[src/rtl/sram_ctrl_pkg.sv]
// Shared definitions for the SRAM bank and its read/write burst engines.
// Holds default geometry and the reader state encoding.
package sram_ctrl_pkg;

   localparam int default_data_width         = 8;
   localparam int default_address_depth_bits = 5;

   typedef enum logic {
      IDLE   = 1'b0,
      STREAM = 1'b1
   } reader_state_t;

endpackage

[src/rtl/sram_burst_reader.sv]
// Burst read engine: walks an sram_bank read port one word per cycle and
// presents the words as a registered valid/ready stream with a last flag.
module sram_burst_reader
   import sram_ctrl_pkg::*;
#(
   parameter int data_width         = default_data_width,
   parameter int address_depth_bits = default_address_depth_bits
) (
   input  logic                          clk,
   input  logic                          rst_n,
   input  logic                          req_valid,
   output logic                          req_ready,
   input  logic [address_depth_bits-1:0] req_address,
   input  logic [address_depth_bits:0]   req_length,
   output logic [address_depth_bits-1:0] read_address,
   input  logic [data_width-1:0]         read_data,
   output logic                          out_valid,
   input  logic                          out_ready,
   output logic [data_width-1:0]         out_data,
   output logic                          out_last,
   output logic                          busy
);

   localparam logic [address_depth_bits-1:0] addr_one   = address_depth_bits'(1);
   localparam logic [address_depth_bits:0]   length_one = (address_depth_bits + 1)'(1);

   reader_state_t                 state;
   reader_state_t                 state_next;
   logic [address_depth_bits-1:0] ptr;
   logic [address_depth_bits-1:0] remaining;  // words still to present after the current one
   logic                          load;
   logic                          advance;
   logic                          finish;

   // NOTE: sequential state uses non-blocking assignments so every register
   // samples the pre-edge values regardless of process ordering.
   always_ff @(posedge clk or negedge rst_n) begin
      if (!rst_n) state <= IDLE;
      else        state <= state_next;
   end

   // NOTE: every output of this block is given a default first, so no path
   // leaves a signal unassigned and no latch is inferred.
   always_comb begin
      state_next   = state;
      req_ready    = 1'b0;
      busy         = 1'b0;
      read_address = ptr;
      load         = 1'b0;
      advance      = 1'b0;
      finish       = 1'b0;
      case (state)
         IDLE: begin
            req_ready    = 1'b1;
            read_address = req_address;
            // A zero-length request is consumed here without leaving IDLE.
            if (req_valid && (req_length != '0)) begin
               load       = 1'b1;
               state_next = STREAM;
            end
         end
         STREAM: begin
            busy = 1'b1;
            if (out_valid && out_ready) begin
               if (remaining == '0) begin
                  finish     = 1'b1;
                  state_next = IDLE;
               end else begin
                  advance = 1'b1;
               end
            end
         end
         default: state_next = IDLE;
      endcase
   end

   always_ff @(posedge clk or negedge rst_n) begin
      if (!rst_n) begin
         out_data  <= '0;
         out_valid <= 1'b0;
         out_last  <= 1'b0;
         ptr       <= '0;
         remaining <= '0;
      end else if (load) begin
         out_data  <= read_data;
         out_valid <= 1'b1;
         out_last  <= (req_length == length_one);
         ptr       <= req_address + addr_one;
         remaining <= address_depth_bits'(req_length - length_one);
      end else if (advance) begin
         out_data  <= read_data;
         out_last  <= (remaining == addr_one);
         ptr       <= ptr + addr_one;
         remaining <= remaining - addr_one;
      end else if (finish) begin
         out_valid <= 1'b0;
         out_last  <= 1'b0;
      end
   end

endmodule

[config.mk]
export PLATFORM = asap7
export DESIGN_NAME = sram_burst_reader
export DESIGN_NICKNAME = d
export VERILOG_FILES = /design/src/rtl/sram_ctrl_pkg.sv /design/src/rtl/sram_burst_reader.sv
export SDC_FILE = /design/constraint.sdc
export NUM_CORES = 1
export LEC_CHECK = 0
export BUFFER_PORTS_ARGS = -buffer_cell BUFx2_ASAP7_75t_R
export CAP_MARGIN = 15
export CELL_PAD_IN_SITES_DETAIL_PLACEMENT = 0
export CELL_PAD_IN_SITES_GLOBAL_PLACEMENT = 1
export CORE_MARGIN = 1
export CORE_UTILIZATION = 25
export CORNER = WC
export CTS_BUF_LIST = BUFx16f_ASAP7_75t_R
export CTS_CLUSTER_SIZE = 16
export DETAILED_ROUTE_END_ITERATION = 10
export GPL_ROUTABILITY_DRIVEN = 0
export PLACE_DENSITY = 0.54
export SYNTH_ARGS = -nofsm -noshare
export SYNTH_HDL_FRONTEND = slang
export SYNTH_SLANG_ARGS = --single-unit
[constraint.sdc]
# times in ps, capacitances in fF
create_clock -name clk -period 510 [get_ports clk]
set_input_delay 102 -clock clk [delete_from_list [all_inputs] [get_ports clk]]
set_output_delay 102 -clock clk [all_outputs]
set_load 2 [all_outputs]
* Word-level counts from Yosys, hierarchy flattened *
Cells that the tools add are included.

word-level totals
  input bits = 23
  bits in registers = 21

cells by class
  equality and inequality tests = 3
  muxes and demuxes = 24
  reductions and logical operators = 8
  $add $sub $neg = 4
  bitwise operators = 1

operators with widths
  operator                                                            count
  5-bit 2-to-1 mux                                                    5
  1-bit 2-to-1 mux                                                    16
  8-bit 2-to-1 mux                                                    2
  5-bit by 1-bit adder with 5-bit output, second input constant       2
  5-bit by 1-bit subtractor with 5-bit output, second input constant  2
  6-bit by 1-bit == test with 1-bit output, second input constant     1
  6-bit nonzero test                                                  1
  5-bit by 1-bit == test with 1-bit output, second input constant     1
  5-bit logical NOT                                                   1
  2-bit nonzero test                                                  2
  3-bit nonzero test                                                  1
  1-bit logical AND                                                   2
  2-bit inequality test, second input constant                        1
  1-bit one-hot mux with 2 select lines                               1
  2-bit AND reduction                                                 1
  1-bit NOT                                                           1

* Depth between registers and ports, before layout *
Gate-level depths: netlist of run 1.

  depth after elaboration = 7
  gate-level depth with buffers = 6
  mapped depth without buffers = 5

* Worst setup path before layout of run 1 *
Ideal clock, no wire load.

  kind = reg2reg
  start = register remaining[3]
  end = register ptr[2]
  arrival = 381.6 ps
  slack = 94.1 ps
  cell stages (with the launch flop) = 7
  required time = 475.7 ps
  path through = DFFASRHQNx1 > AND5x1 > OR4x1 > BUFx6f > OR3x1 > XOR2x2 > OA21x2

on the way
  longest elaborated chain between the ends = 5

ends and longest elaborated chain
  what                          line                     RTL
  start: declaration            sram_burst_reader.sv:30  logic [address_depth_bits-1:0] remaining;
  start signal: assignment      sram_burst_reader.sv:89  remaining <= address_depth_bits'(req_length - length_one);
  start signal: assignment      sram_burst_reader.sv:94  remaining <= remaining - addr_one;
  5-bit logical NOT             sram_burst_reader.sv:65  if (remaining == '0) begin
  1-bit 2-to-1 mux              sram_burst_reader.sv:65
  1-bit 2-to-1 mux              sram_burst_reader.sv:64  if (out_valid && out_ready) begin
  1-bit 2-to-1 mux              sram_burst_reader.sv:52  case (state)
  2-bit nonzero test (no line)  --
  end signal: assignment        sram_burst_reader.sv:88  ptr <= req_address + addr_one;
  end signal: assignment        sram_burst_reader.sv:93  ptr <= ptr + addr_one;
  end: declaration              sram_burst_reader.sv:29  logic [address_depth_bits-1:0] ptr;

Every way passes these cells.
A chain may end at the register's enable or synchronous reset.

* Final worst setup path of run 1 *
  start = register remaining[1]
  end = register out_data[0]

on the way
  longest elaborated chain between the ends = 5

ends and longest elaborated chain
  what                          line                     RTL
  5-bit logical NOT             sram_burst_reader.sv:65
  1-bit 2-to-1 mux              sram_burst_reader.sv:65
  1-bit 2-to-1 mux              sram_burst_reader.sv:64
  1-bit 2-to-1 mux              sram_burst_reader.sv:52
  2-bit nonzero test (no line)  --
  end signal: assignment        sram_burst_reader.sv:85  out_data <= read_data;
  end signal: assignment        sram_burst_reader.sv:91  out_data <= read_data;
  end: declaration              sram_burst_reader.sv:19  output logic [data_width-1:0] out_data,

Every way passes these cells.

==> results.sh, run 1 <==
export IMPL_combPwrFrac_pct=53.5
export IMPL_maxCapViolCount=0
export IMPL_r2r_start="remaining[1]$_DFFE_PN0P_"
export IMPL_die_area_um2=117
export IMPL_design_core_area_um2=75.6
export IMPL_ant_nets=0
export IMPL_finalSetupViolCount=0
export IMPL_critPathKind="register to register"
export IMPL_core_rowCount=32
export IMPL_multi_input_area_um2=9.93
export IMPL_synth_most_common_cell="AO21x1"
export IMPL_ctsResizeCount=0
export IMPL_worstPathCellList="AND5x1 -> OR4x1 -> NAND2x2 -> BUFx2 -> AO21x1"
export IMPL_hold_viol_final=0
export IMPL_ys_async_sr_fraction_pct=100
export IMPL_totalWireLength_um=418
export IMPL_synthAdderAreaFrac_pct=0
export IMPL_skew_ps=2.24
export IMPL_p_per_area_nw_per_um2=10800
export IMPL_route_m3_wl_um=183
export IMPL_syn_area_um2=19.4
export IMPL_synthXorXnorAreaFrac_pct=6.60
export IMPL_wl_m2_um=175
export IMPL_rsz0062_at_grt="no"
export IMPL_worst_slack_ps=65.3
export IMPL_intPower_w=0.000176
export IMPL_avgSynthCellArea_um2=0.137
export IMPL_dieWidth_um=10.8
export IMPL_synthFlopType="DFFASRHQNx1"
export IMPL_ys_warn_count=1
export IMPL_synth_cell_types=28
export IMPL_seqCellArea_um2=7.96
export IMPL_fmax_mhz=2250
export IMPL_grt_pass1_wl_um=662
export IMPL_drt_iter0_markers=16
export IMPL_swShare_pct=36.7
export IMPL_overflow=0
export IMPL_synth_commonest_cells="AO21x1, DFFASRHQNx1, INVx1"
export IMPL_wl_m4_um=43
export IMPL_hold_buffers=0
export IMPL_synthTopCellsByArea="DFFASRHQNx1, AO21x1, AND3x1, OAI21x1, XOR2x2"
export IMPL_root_buffer="BUFx16f"
export IMPL_dpl_hpwl_um=337
export IMPL_crit_fanout=9
export IMPL_fillCellCount=399
export IMPL_clk_latency_ps=51
export IMPL_post_cts_setup_buffer_count=0
export IMPL_io_pins=40
export IMPL_ir_drop_mv=1.80
export IMPL_slowest_delay_ps=109
export IMPL_drtPass1Iterations=2
export IMPL_finalCritPeriodShare_pct=87.2
export IMPL_cts_tree="done"
export IMPL_track_usage_pct=4.57
export IMPL_worst_pin_slew_ps=147
export IMPL_fin_cells=269
export IMPL_final_area_um2=25.8
export IMPL_drc=0
export IMPL_yosysTopAreaCell="DFFASRHQNx1"
export IMPL_dp_cells=265
export IMPL_syn_to_final_growth_pct=32.7
export IMPL_place_ws_ps=63.3
export IMPL_via_count=1508
export IMPL_period_needed_ps=445
export IMPL_p_sw_w=0.000102
export IMPL_synth_comb_area_leader="compound AO/OA/AOI/OAI gates"
export IMPL_start_kind="register"
export IMPL_grt_pass1_vias=1405
export IMPL_h_tree_depth=1
export IMPL_synth_top_area_share_pct=41.0
export IMPL_hp_class="primary input to async pin"
export IMPL_initial_utilization_pct=25.7
export IMPL_arrival_ps=464
export IMPL_wl_per_cell_um=1.55
export IMPL_cts_buffer_depth=2
export IMPL_die_y_um=10.8
export IMPL_leakagePower_nw=237
export IMPL_cpMaxStageDelayCell="DFFASRHQNx1"
export IMPL_critical_path_startpoint="remaining[1]$_DFFE_PN0P_"
export IMPL_n_antenna_cell=0
export IMPL_p_clk_share_pct=16.9
export IMPL_p_seq_share_pct=29.7
export IMPL_cts_buffers=3
export IMPL_maxSlewHeadroom_pct=54.1
export IMPL_finalNetCount=229
export IMPL_cts_clk_slew_worst_paths_ps=16
export IMPL_ys_ff_latch=21
export IMPL_grt_max_degree=22
export IMPL_seq_area_frac_synth_pct=41.0
export IMPL_syn_inst=142
export IMPL_endpoint_kind="register"
export IMPL_io_buffers=39
export IMPL_synth_compound_area_share_pct=23.8
export IMPL_placed_area_um2=24.8
export IMPL_synth_simple_gate_area_share_pct=20.7
export IMPL_clock_sinks=21
export IMPL_via_per_inst=5.61
export IMPL_setup_tns_final_ps=0
export IMPL_status="finished clean"
export IMPL_finalMaxSlewViolations=0
export IMPL_drive_gt1_share_pct=34.6
export IMPL_cp_required_ps=529
cell usage in the layout, fill, tap and decap left out, types with 3 or more instances in the layout:
master        n
AND3x1       12
AO21x1       22
BUFx16f       3
BUFx2        46
DFFASRHQNx1  21
INVx1        17
NAND2x1       6
NOR2x1        9
OA211x2       3
OA21x2        5
OAI21x1       7
OR3x1         7
TIEHIx1      21
XNOR2x2       3
XOR2x2        5
logic make-up after synthesis:
group | Yosys count
flops | 21
other cells | 1
simple gates | 44
buf+inv | 24
compound gates | 44
xor+xnor | 8
registers in the layout, summed over array words and instances, names as in the netlist:
signal	cells
state	1
ptr	5
out_last	1
out_valid	1
out_data	8
remaining	5
per-layer routing:
layer	part of all wire (%)	up-vias	track usage [%]
M6	0	0	0
M2	42	818	10.8
M4	10	20	1.89
M3	44	76	8.38
M7	0	-	0
M1	-	594	-
M5	3.8	0	1.30
worst max-delay path, delay by kind of cell (launching register included):
| family | cells | cell delay, ps |
|---|---|---|
| buffers and inverters | 1 | 58 |
| and+or+nand+nor | 3 | 210 |
| AOI/OAI and AO/OA | 1 | 34 |
| DFF | 1 | 109 |
area by class of cell:
type                    instances  area share [%]
clock buffers                   3            3.73
well taps                      64            7.24
repair buffers                 46            13.0
multi-input cells              96            38.5
flip-flops and latches         21            30.9
tie cells                      21            3.56
inverters                      17            2.88
clock inverters                 1           0.226
power by group through the flow:
stage | logic [W] | clock network, W | registers, W
3_5_place_dp | 0.000151 | 0 | 0.0000834
5_1_grt | 0.000157 | 0.0000491 | 0.0000840
2_1_floorplan | 0.000119 | 0 | 0.0000829
6_report | 0.000149 | 0.0000470 | 0.0000825
4_1_cts | 0.000151 | 0.0000478 | 0.0000828
3_3_place_gp | 0.000151 | 0 | 0.0000835
through the flow:
stage | util, % | hold slack [ps] | total power, W
final | 34.1 | 76.7 | 0.000278
after global routing | 34.1 | 81.6 | 0.000290
after CTS | 34.1 | 78.7 | 0.000282
after detailed placement | 32.8 | 105 | 0.000234
after global placement | 32.8 | 106 | 0.000235
after floorplan | - | 73.8 | 0.000201
final timing paths:
check / endpoint / slack, ps / cells after the start
max: out_data[0]$_DFFE_PN0P_ / 65 / 5
min: out_data[2]$_DFFE_PN0P_ / 77 / 1
max reg2reg: out_data[0]$_DFFE_PN0P_ / 65 / 5
min reg2reg: ptr[4]$_DFFE_PN0P_ / 103 / 1
max in group asynchronous: remaining[3]$_DFFE_PN0P_ / 403 / 1
min in group clk: out_data[6]$_DFFE_PN0P_ / 83 / 2
Power figures use the tool's default switching activity.
==> inputs of run 2 (changes only) <==
Settings changed: CORE_MARGIN 1 to default.
Clock period 510 ps to 493 ps, I/O delays scaled along.
==> run 2 against run 1 <==
  * Via count decreased by 0.40%
  * Cell count is 0.37% lower
  * Design area shrank 0.28%
  * Core utilization down 0.096 points
  * Maximum frequency increased by 0.46%
  * Worst setup slack got worse by 15 ps
  * Critical path type unchanged
  * Hold slack worse by 3.1 ps
  * Die area unchanged
==> results.sh, run 2 (synthesized netlist as in run 1, its figures left out) <==
export IMPL_maxCapViolCount=0
export IMPL_post_cts_setup_buffer_count=0
export IMPL_wl_m2_um=175
export IMPL_hold_viol_final=0
export IMPL_n_antenna_cell=0
export IMPL_cpMaxStageDelayCell="DFFASRHQNx1"
export IMPL_drt_iter0_markers=22
export IMPL_dieWidth_um=10.8
export IMPL_hp_class="primary input to async pin"
export IMPL_cp_required_ps=514
export IMPL_overflow=0
export IMPL_design_core_area_um2=75.6
export IMPL_place_ws_ps=30.5
export IMPL_setup_tns_final_ps=0
export IMPL_finalCritPeriodShare_pct=89.8
export IMPL_clock_sinks=21
export IMPL_endpoint_kind="register"
export IMPL_fmax_mhz=2260
export IMPL_skew_ps=1.95
export IMPL_root_buffer="BUFx16f"
export IMPL_core_rowCount=32
export IMPL_drive_gt1_share_pct=33.8
export IMPL_via_count=1502
export IMPL_grt_max_degree=22
export IMPL_io_pins=40
export IMPL_start_kind="register"
export IMPL_ctsResizeCount=0
export IMPL_cts_tree="done"
export IMPL_worst_pin_slew_ps=151
export IMPL_ir_drop_mv=1.94
export IMPL_finalNetCount=228
export IMPL_hold_buffers=0
export IMPL_final_util_pct=34.0
export IMPL_grt_pass1_vias=1359
export IMPL_largest_reg_flops=8
export IMPL_maxSlewHeadroom_pct=52.7
export IMPL_initial_utilization_pct=25.7
export IMPL_fillCellCount=396
export IMPL_arrival_ps=464
export IMPL_placed_area_um2=24.7
export IMPL_crit_fanout=15
export IMPL_leakagePower_nw=236
export IMPL_grt_pass1_wl_um=679
export IMPL_die_y_um=10.8
export IMPL_critPathKind="register to register"
export IMPL_slowest_delay_ps=103
export IMPL_wl_per_cell_um=1.59
export IMPL_track_usage_pct=4.64
export IMPL_totalWireLength_um=425
export IMPL_final_area_um2=25.7
export IMPL_regMostFlops="out_data"
export IMPL_worst_slack_ps=50.3
export IMPL_h_tree_depth=1
export IMPL_drc=0
export IMPL_p_per_area_nw_per_um2=11200
export IMPL_ant_nets=0
export IMPL_via_per_inst=5.60
export IMPL_largest_registers="out_data x8, ptr x5, remaining x5"
export IMPL_worstPathCellList="AND5x1 -> OR4x1 -> NAND2x2 -> OA211x2 -> AO21x1"
export IMPL_final_common_cell="BUFx2"
export IMPL_clk_latency_ps=51
export IMPL_status="finished clean"
export IMPL_cts_buffer_depth=2
export IMPL_die_area_um2=117
export IMPL_io_buffers=39
export IMPL_period_needed_ps=443
export IMPL_finalMaxSlewViolations=0
export IMPL_drtPass1Iterations=2
export IMPL_worst_path_buf_inv=0
export IMPL_mostFrequentLayoutCells="BUFx2, AO21x1, DFFASRHQNx1, TIEHIx1, INVx1"
export IMPL_cts_clk_slew_worst_paths_ps=15
export IMPL_route_m3_wl_um=192
export IMPL_dpl_hpwl_um=334
export IMPL_cts_buffers=3
export IMPL_finalSetupViolCount=0
export IMPL_path_delay_family="simple AND/OR/NAND/NOR gates"
export IMPL_wl_m4_um=41
export IMPL_syn_to_final_growth_pct=32.3
export IMPL_rsz0062_at_grt="no"
[run 2: cell types whose count changed in the layout (fill, tap and decap cells not counted), sizes merged]
cell,before,now
BUF,49,48
[run 2: cell type report]
| cell class | instances | area [µm²] | area share, % |
|---|---|---|---|
| Clock buffer | 3 | 0.962 | 3.74 |
| Clock inverter | 1 | 0.0437 | 0.170 |
| Inverter | 17 | 0.744 | 2.89 |
| Multi-Input combinational cell | 96 | 9.93 | 38.6 |
| Sequential cell | 21 | 7.96 | 31.0 |
| Tap cell | 64 | 1.87 | 7.26 |
| Tie cell | 21 | 0.919 | 3.57 |
| Timing Repair Buffer | 45 | 3.30 | 12.8 |
[run 2: path summary, 6_finish.rpt]
| check | startpoint | endpoint | slack (ps) | cells past startpoint |
|---|---|---|---|---|
| setup / recovery | remaining[0]$_DFFE_PN0P_ | remaining[2]$_DFFE_PN0P_ | 50 | 5 |
| hold / removal | rst_n | out_data[2]$_DFFE_PN0P_ | 74 | 1 |
| setup reg to reg | remaining[0]$_DFFE_PN0P_ | remaining[2]$_DFFE_PN0P_ | 50 | 5 |
| hold reg to reg | ptr[4]$_DFFE_PN0P_ | ptr[4]$_DFFE_PN0P_ | 105 | 1 |
| max in group asynchronous | rst_n | remaining[0]$_DFFE_PN0P_ | 387 | 1 |
| min in group clk | read_data[3] | out_data[3]$_DFFE_PN0P_ | 80 | 2 |
[run 2: report_power, final]
part	total [W]	leakage, nW	switching, W	internal, W
Sequential	0.0000860	52.0	0.0000156	0.0000703
Combinational	0.000153	162	0.0000747	0.0000776
Clock	0.0000483	21.6	0.0000151	0.0000332
Total	0.000287	236	0.000105	0.000181
[run 2: layer usage]
| metal | vias to the layer above | global-route usage (%) | part of all wire [%] |
|---|---|---|---|
| M3 | 77 | 8.54 | 45 |
| M5 | 0 | 1.44 | 3.5 |
| M4 | 21 | 1.89 | 9.6 |
| M6 | 0 | 0 | 0 |
| M1 | 592 | - | - |
| M2 | 812 | 10.9 | 41 |
| M7 | - | 0 | 0 |
[run 2: per-stage QoR]
stage	power [W]	hold WS, ps	cells
after floorplan	0.000208	70.4	162
after global placement	0.000242	104	264
after detailed placement	0.000241	103	264
after CTS	0.000290	76.2	268
after global routing	0.000300	79.4	268
final	0.000287	73.6	268
==> inputs of run 3 (changes only) <==
Settings changed: ABC_AREA from default to 1.
==> run 3 against run 2 <==
  * Sequential power down 0.8%
  * Via count down 2.0%
  * Worst setup slack worse by 13 ps
  * Synthesized cell count up 8.5%
  * Maximum frequency down 2.8%
  * Hold slack better by 0.78 ps
  * Sequential share of layout area down 1.6 points
  * Design area up 5.3%
  * Total power up 5.2%
  * Core utilization down 0.11 points
  * Cell count up 6.7%
  * First-iteration DRC count down 9.1%
  * Critical endpoint is now ptr[4]$_DFFE_PN0P_
==> results.sh, run 3 <==
export IMPL_start_kind="register"
export IMPL_grt_pass1_vias=1471
export IMPL_arrival_ps=474
export IMPL_totalWireLength_um=410
export IMPL_clk_latency_ps=50
export IMPL_grt_busiest_layer="M2"
export IMPL_rsz0062_at_grt="no"
export IMPL_critPathKind="register to register"
export IMPL_n_antenna_cell=0
export IMPL_synth_commonest_cells="INVx1, NOR2x1, DFFASRHQNx1"
export IMPL_post_cts_setup_buffer_count=0
export IMPL_h_tree_depth=1
export IMPL_syn_to_final_growth_pct=33.2
export IMPL_drive_gt1_share_pct=32.3
export IMPL_period_needed_ps=456
export IMPL_initial_utilization_pct=25.5
export IMPL_synthTopCellsByArea="DFFASRHQNx1, NOR2x1, AO21x1, NOR2x2, INVx1"
export IMPL_finalNetCount=244
export IMPL_hold_ws_ps=74.4
export IMPL_m2_usage_pct=10.2
export IMPL_cts_buffer_depth=2
export IMPL_p_seq_share_pct=28.3
export IMPL_avgSynthCellArea_um2=0.132
export IMPL_worst_pin_slew_ps=145
export IMPL_wl_per_cell_um=1.43
export IMPL_regMostFlops="out_data"
export IMPL_via_per_inst=5.15
export IMPL_finalMaxSlewViolations=0
export IMPL_die_y_um=11.0
export IMPL_overflow=0
export IMPL_seq_area_frac_synth_pct=39.1
export IMPL_io_pins=40
export IMPL_final_common_cell="BUFx2"
export IMPL_syn_inst=154
export IMPL_cts_tree="done"
export IMPL_synthFlopType="DFFASRHQNx1"
export IMPL_drtPass1Iterations=2
export IMPL_slowest_delay_ps=110
export IMPL_combPwrFrac_pct=55.7
export IMPL_ir_drop_mv=2.10
export IMPL_track_usage_pct=4.40
export IMPL_synth_cell_types=27
export IMPL_grt_use_m4_pct=0.953
export IMPL_synth_most_common_cell="INVx1"
export IMPL_ys_warn_count=1
export IMPL_worstPathCellList="AND2x4 -> OAI21x1 -> BUFx2 -> NOR2x2 -> NOR2x2 -> NOR2x2 -> NAND2x2 -> OAI21x1 -> OAI21x1"
export IMPL_cp_required_ps=512
export IMPL_syn_area_um2=20.3
export IMPL_ys_ff_latch=21
export IMPL_hp_class="primary input to async pin"
export IMPL_grt_util_m3_pct=8.20
export IMPL_crit_fanout=10
export IMPL_p_sw_w=0.000121
export IMPL_finalCritPeriodShare_pct=92.4
export IMPL_core_rowCount=33
export IMPL_placed_area_um2=26.1
export IMPL_largest_reg_flops=8
export IMPL_hold_buffers=0
export IMPL_worst_slack_ps=37.4
export IMPL_intPower_w=0.000181
export IMPL_endpoint_kind="register"
export IMPL_dp_cells=282
export IMPL_p_clk_share_pct=16.0
export IMPL_hold_viol_final=0
export IMPL_final_util_pct=33.9
export IMPL_largest_registers="out_data x8, ptr x5, remaining x5"
export IMPL_place_ws_ps=-1.79
export IMPL_maxSlewHeadroom_pct=54.7
export IMPL_leakagePower_nw=252
export IMPL_yosysTopAreaCell="DFFASRHQNx1"
export IMPL_io_buffers=39
export IMPL_maxCapViolCount=0
export IMPL_ys_async_sr_fraction_pct=100
export IMPL_swShare_pct=39.9
export IMPL_via_count=1472
export IMPL_p_per_area_nw_per_um2=11100
export IMPL_status="finished clean"
export IMPL_cts_buffers=3
export IMPL_die_area_um2=121
export IMPL_mostFrequentLayoutCells="BUFx2, INVx1, NOR2x1"
export IMPL_design_core_area_um2=79.9
export IMPL_fmax_mhz=2190
export IMPL_worst_path_buf_inv=1
export IMPL_ctsResizeCount=0
export IMPL_synth_top_area_share_pct=39.1
export IMPL_drc=0
export IMPL_root_buffer="BUFx16f"
export IMPL_fin_cells=286
export IMPL_ant_nets=0
export IMPL_grt_pass1_wl_um=682
export IMPL_grt_max_degree=22
export IMPL_final_area_um2=27.1
export IMPL_dieWidth_um=11.0
export IMPL_cpMaxStageDelayCell="DFFASRHQNx1"
export IMPL_finalSetupViolCount=0
export IMPL_drt_iter0_markers=20
export IMPL_cts_clk_slew_worst_paths_ps=15
export IMPL_skew_ps=2.23
export IMPL_dpl_hpwl_um=335
export IMPL_clock_sinks=21
export IMPL_path_delay_family="simple AND/OR/NAND/NOR gates"
-- run 3: cell types whose count changed after synthesis, sizes merged, moves of 3 or more --
cell / previous run / this run
AOI21: 2 / 6
BUF: 7 / 4
INV: 17 / 28
NOR2: 9 / 30
OA21: 5 / 2
OA211: 3 / 0
OAI22: 0 / 3
OR3: 7 / 2
-- run 3: routing by layer --
layer  part of all wire (%)  routed length, µm
M2                       43                175
M3                       45                186
M4                      5.4                 22
M5                      6.3                 26
M6                        0                  0
M7                        0                  0
-- run 3: worst paths after layout --
check | end | slack (ps) | start | cells past startpoint
worst min register to register | remaining[4]$_DFFE_PN0P_ | 91 | remaining[4]$_DFFE_PN0P_ | 1
min in group clk | out_data[4]$_DFFE_PN0P_ | 80 | read_data[4] | 2
max in group asynchronous | ptr[0]$_DFFE_PN0P_ | 390 | rst_n | 1
worst max register to register | ptr[4]$_DFFE_PN0P_ | 37 | state$_DFF_PN0_ | 9
worst max-delay path | ptr[4]$_DFFE_PN0P_ | 37 | state$_DFF_PN0_ | 9
worst min-delay path | out_valid$_DFFE_PN0P_ | 74 | rst_n | 1
-- run 3: area by class of cell --
| cell class | count | area [µm²] |
|---|---|---|
| clock buffer | 3 | 0.962 |
| clock inverter | 1 | 0.0437 |
| fill | 451 | 52.8 |
| inverter | 28 | 1.27 |
| multi-input combinational | 100 | 10.6 |
| sequential | 21 | 7.96 |
| tap | 66 | 1.92 |
| tie | 21 | 0.919 |
| timing repair buffer | 46 | 3.43 |
-- run 3: worst register-to-register path, stage delays in order (launching register included) --
cell         delay, ps
DFFASRHQNx1        110
AND2x4              57
OAI21x1             36
BUFx2               81
NOR2x2              33
NOR2x2              24
NOR2x2              20
NAND2x2             24
OAI21x1             19
OAI21x1             19
-- run 3: power groups by stage --
stage | combinational, W | sequential (W) | clock [W]
after CTS | 0.000171 | 0.0000856 | 0.0000491
after floorplan | 0.000134 | 0.0000855 | 0
final | 0.000168 | 0.0000853 | 0.0000482
after detailed placement | 0.000170 | 0.0000862 | 0
after global routing | 0.000179 | 0.0000873 | 0.0000503
after global placement | 0.000170 | 0.0000867 | 0
-- run 3: cells by family (layout without fill, tap and decap cells) --
logic type | after synthesis | in the layout | synth area share [%]
compound gates | 40 | 40 | 20.6
xor+xnor | 4 | 4 | 3.15
buf+inv | 32 | 78 | 8.60
flops | 21 | 21 | 39.1
other cells | 1 | 21 | 0.215
simple gates | 56 | 56 | 28.3
-- run 3: stage by stage --
step / TNS [ps] / total power, W
4_1_cts: 0 / 0.000305
6_report: 0 / 0.000302
3_5_place_dp: -1.79 / 0.000256
2_1_floorplan: 0 / 0.000220
3_3_place_gp: 0 / 0.000257
5_1_grt: 0 / 0.000317
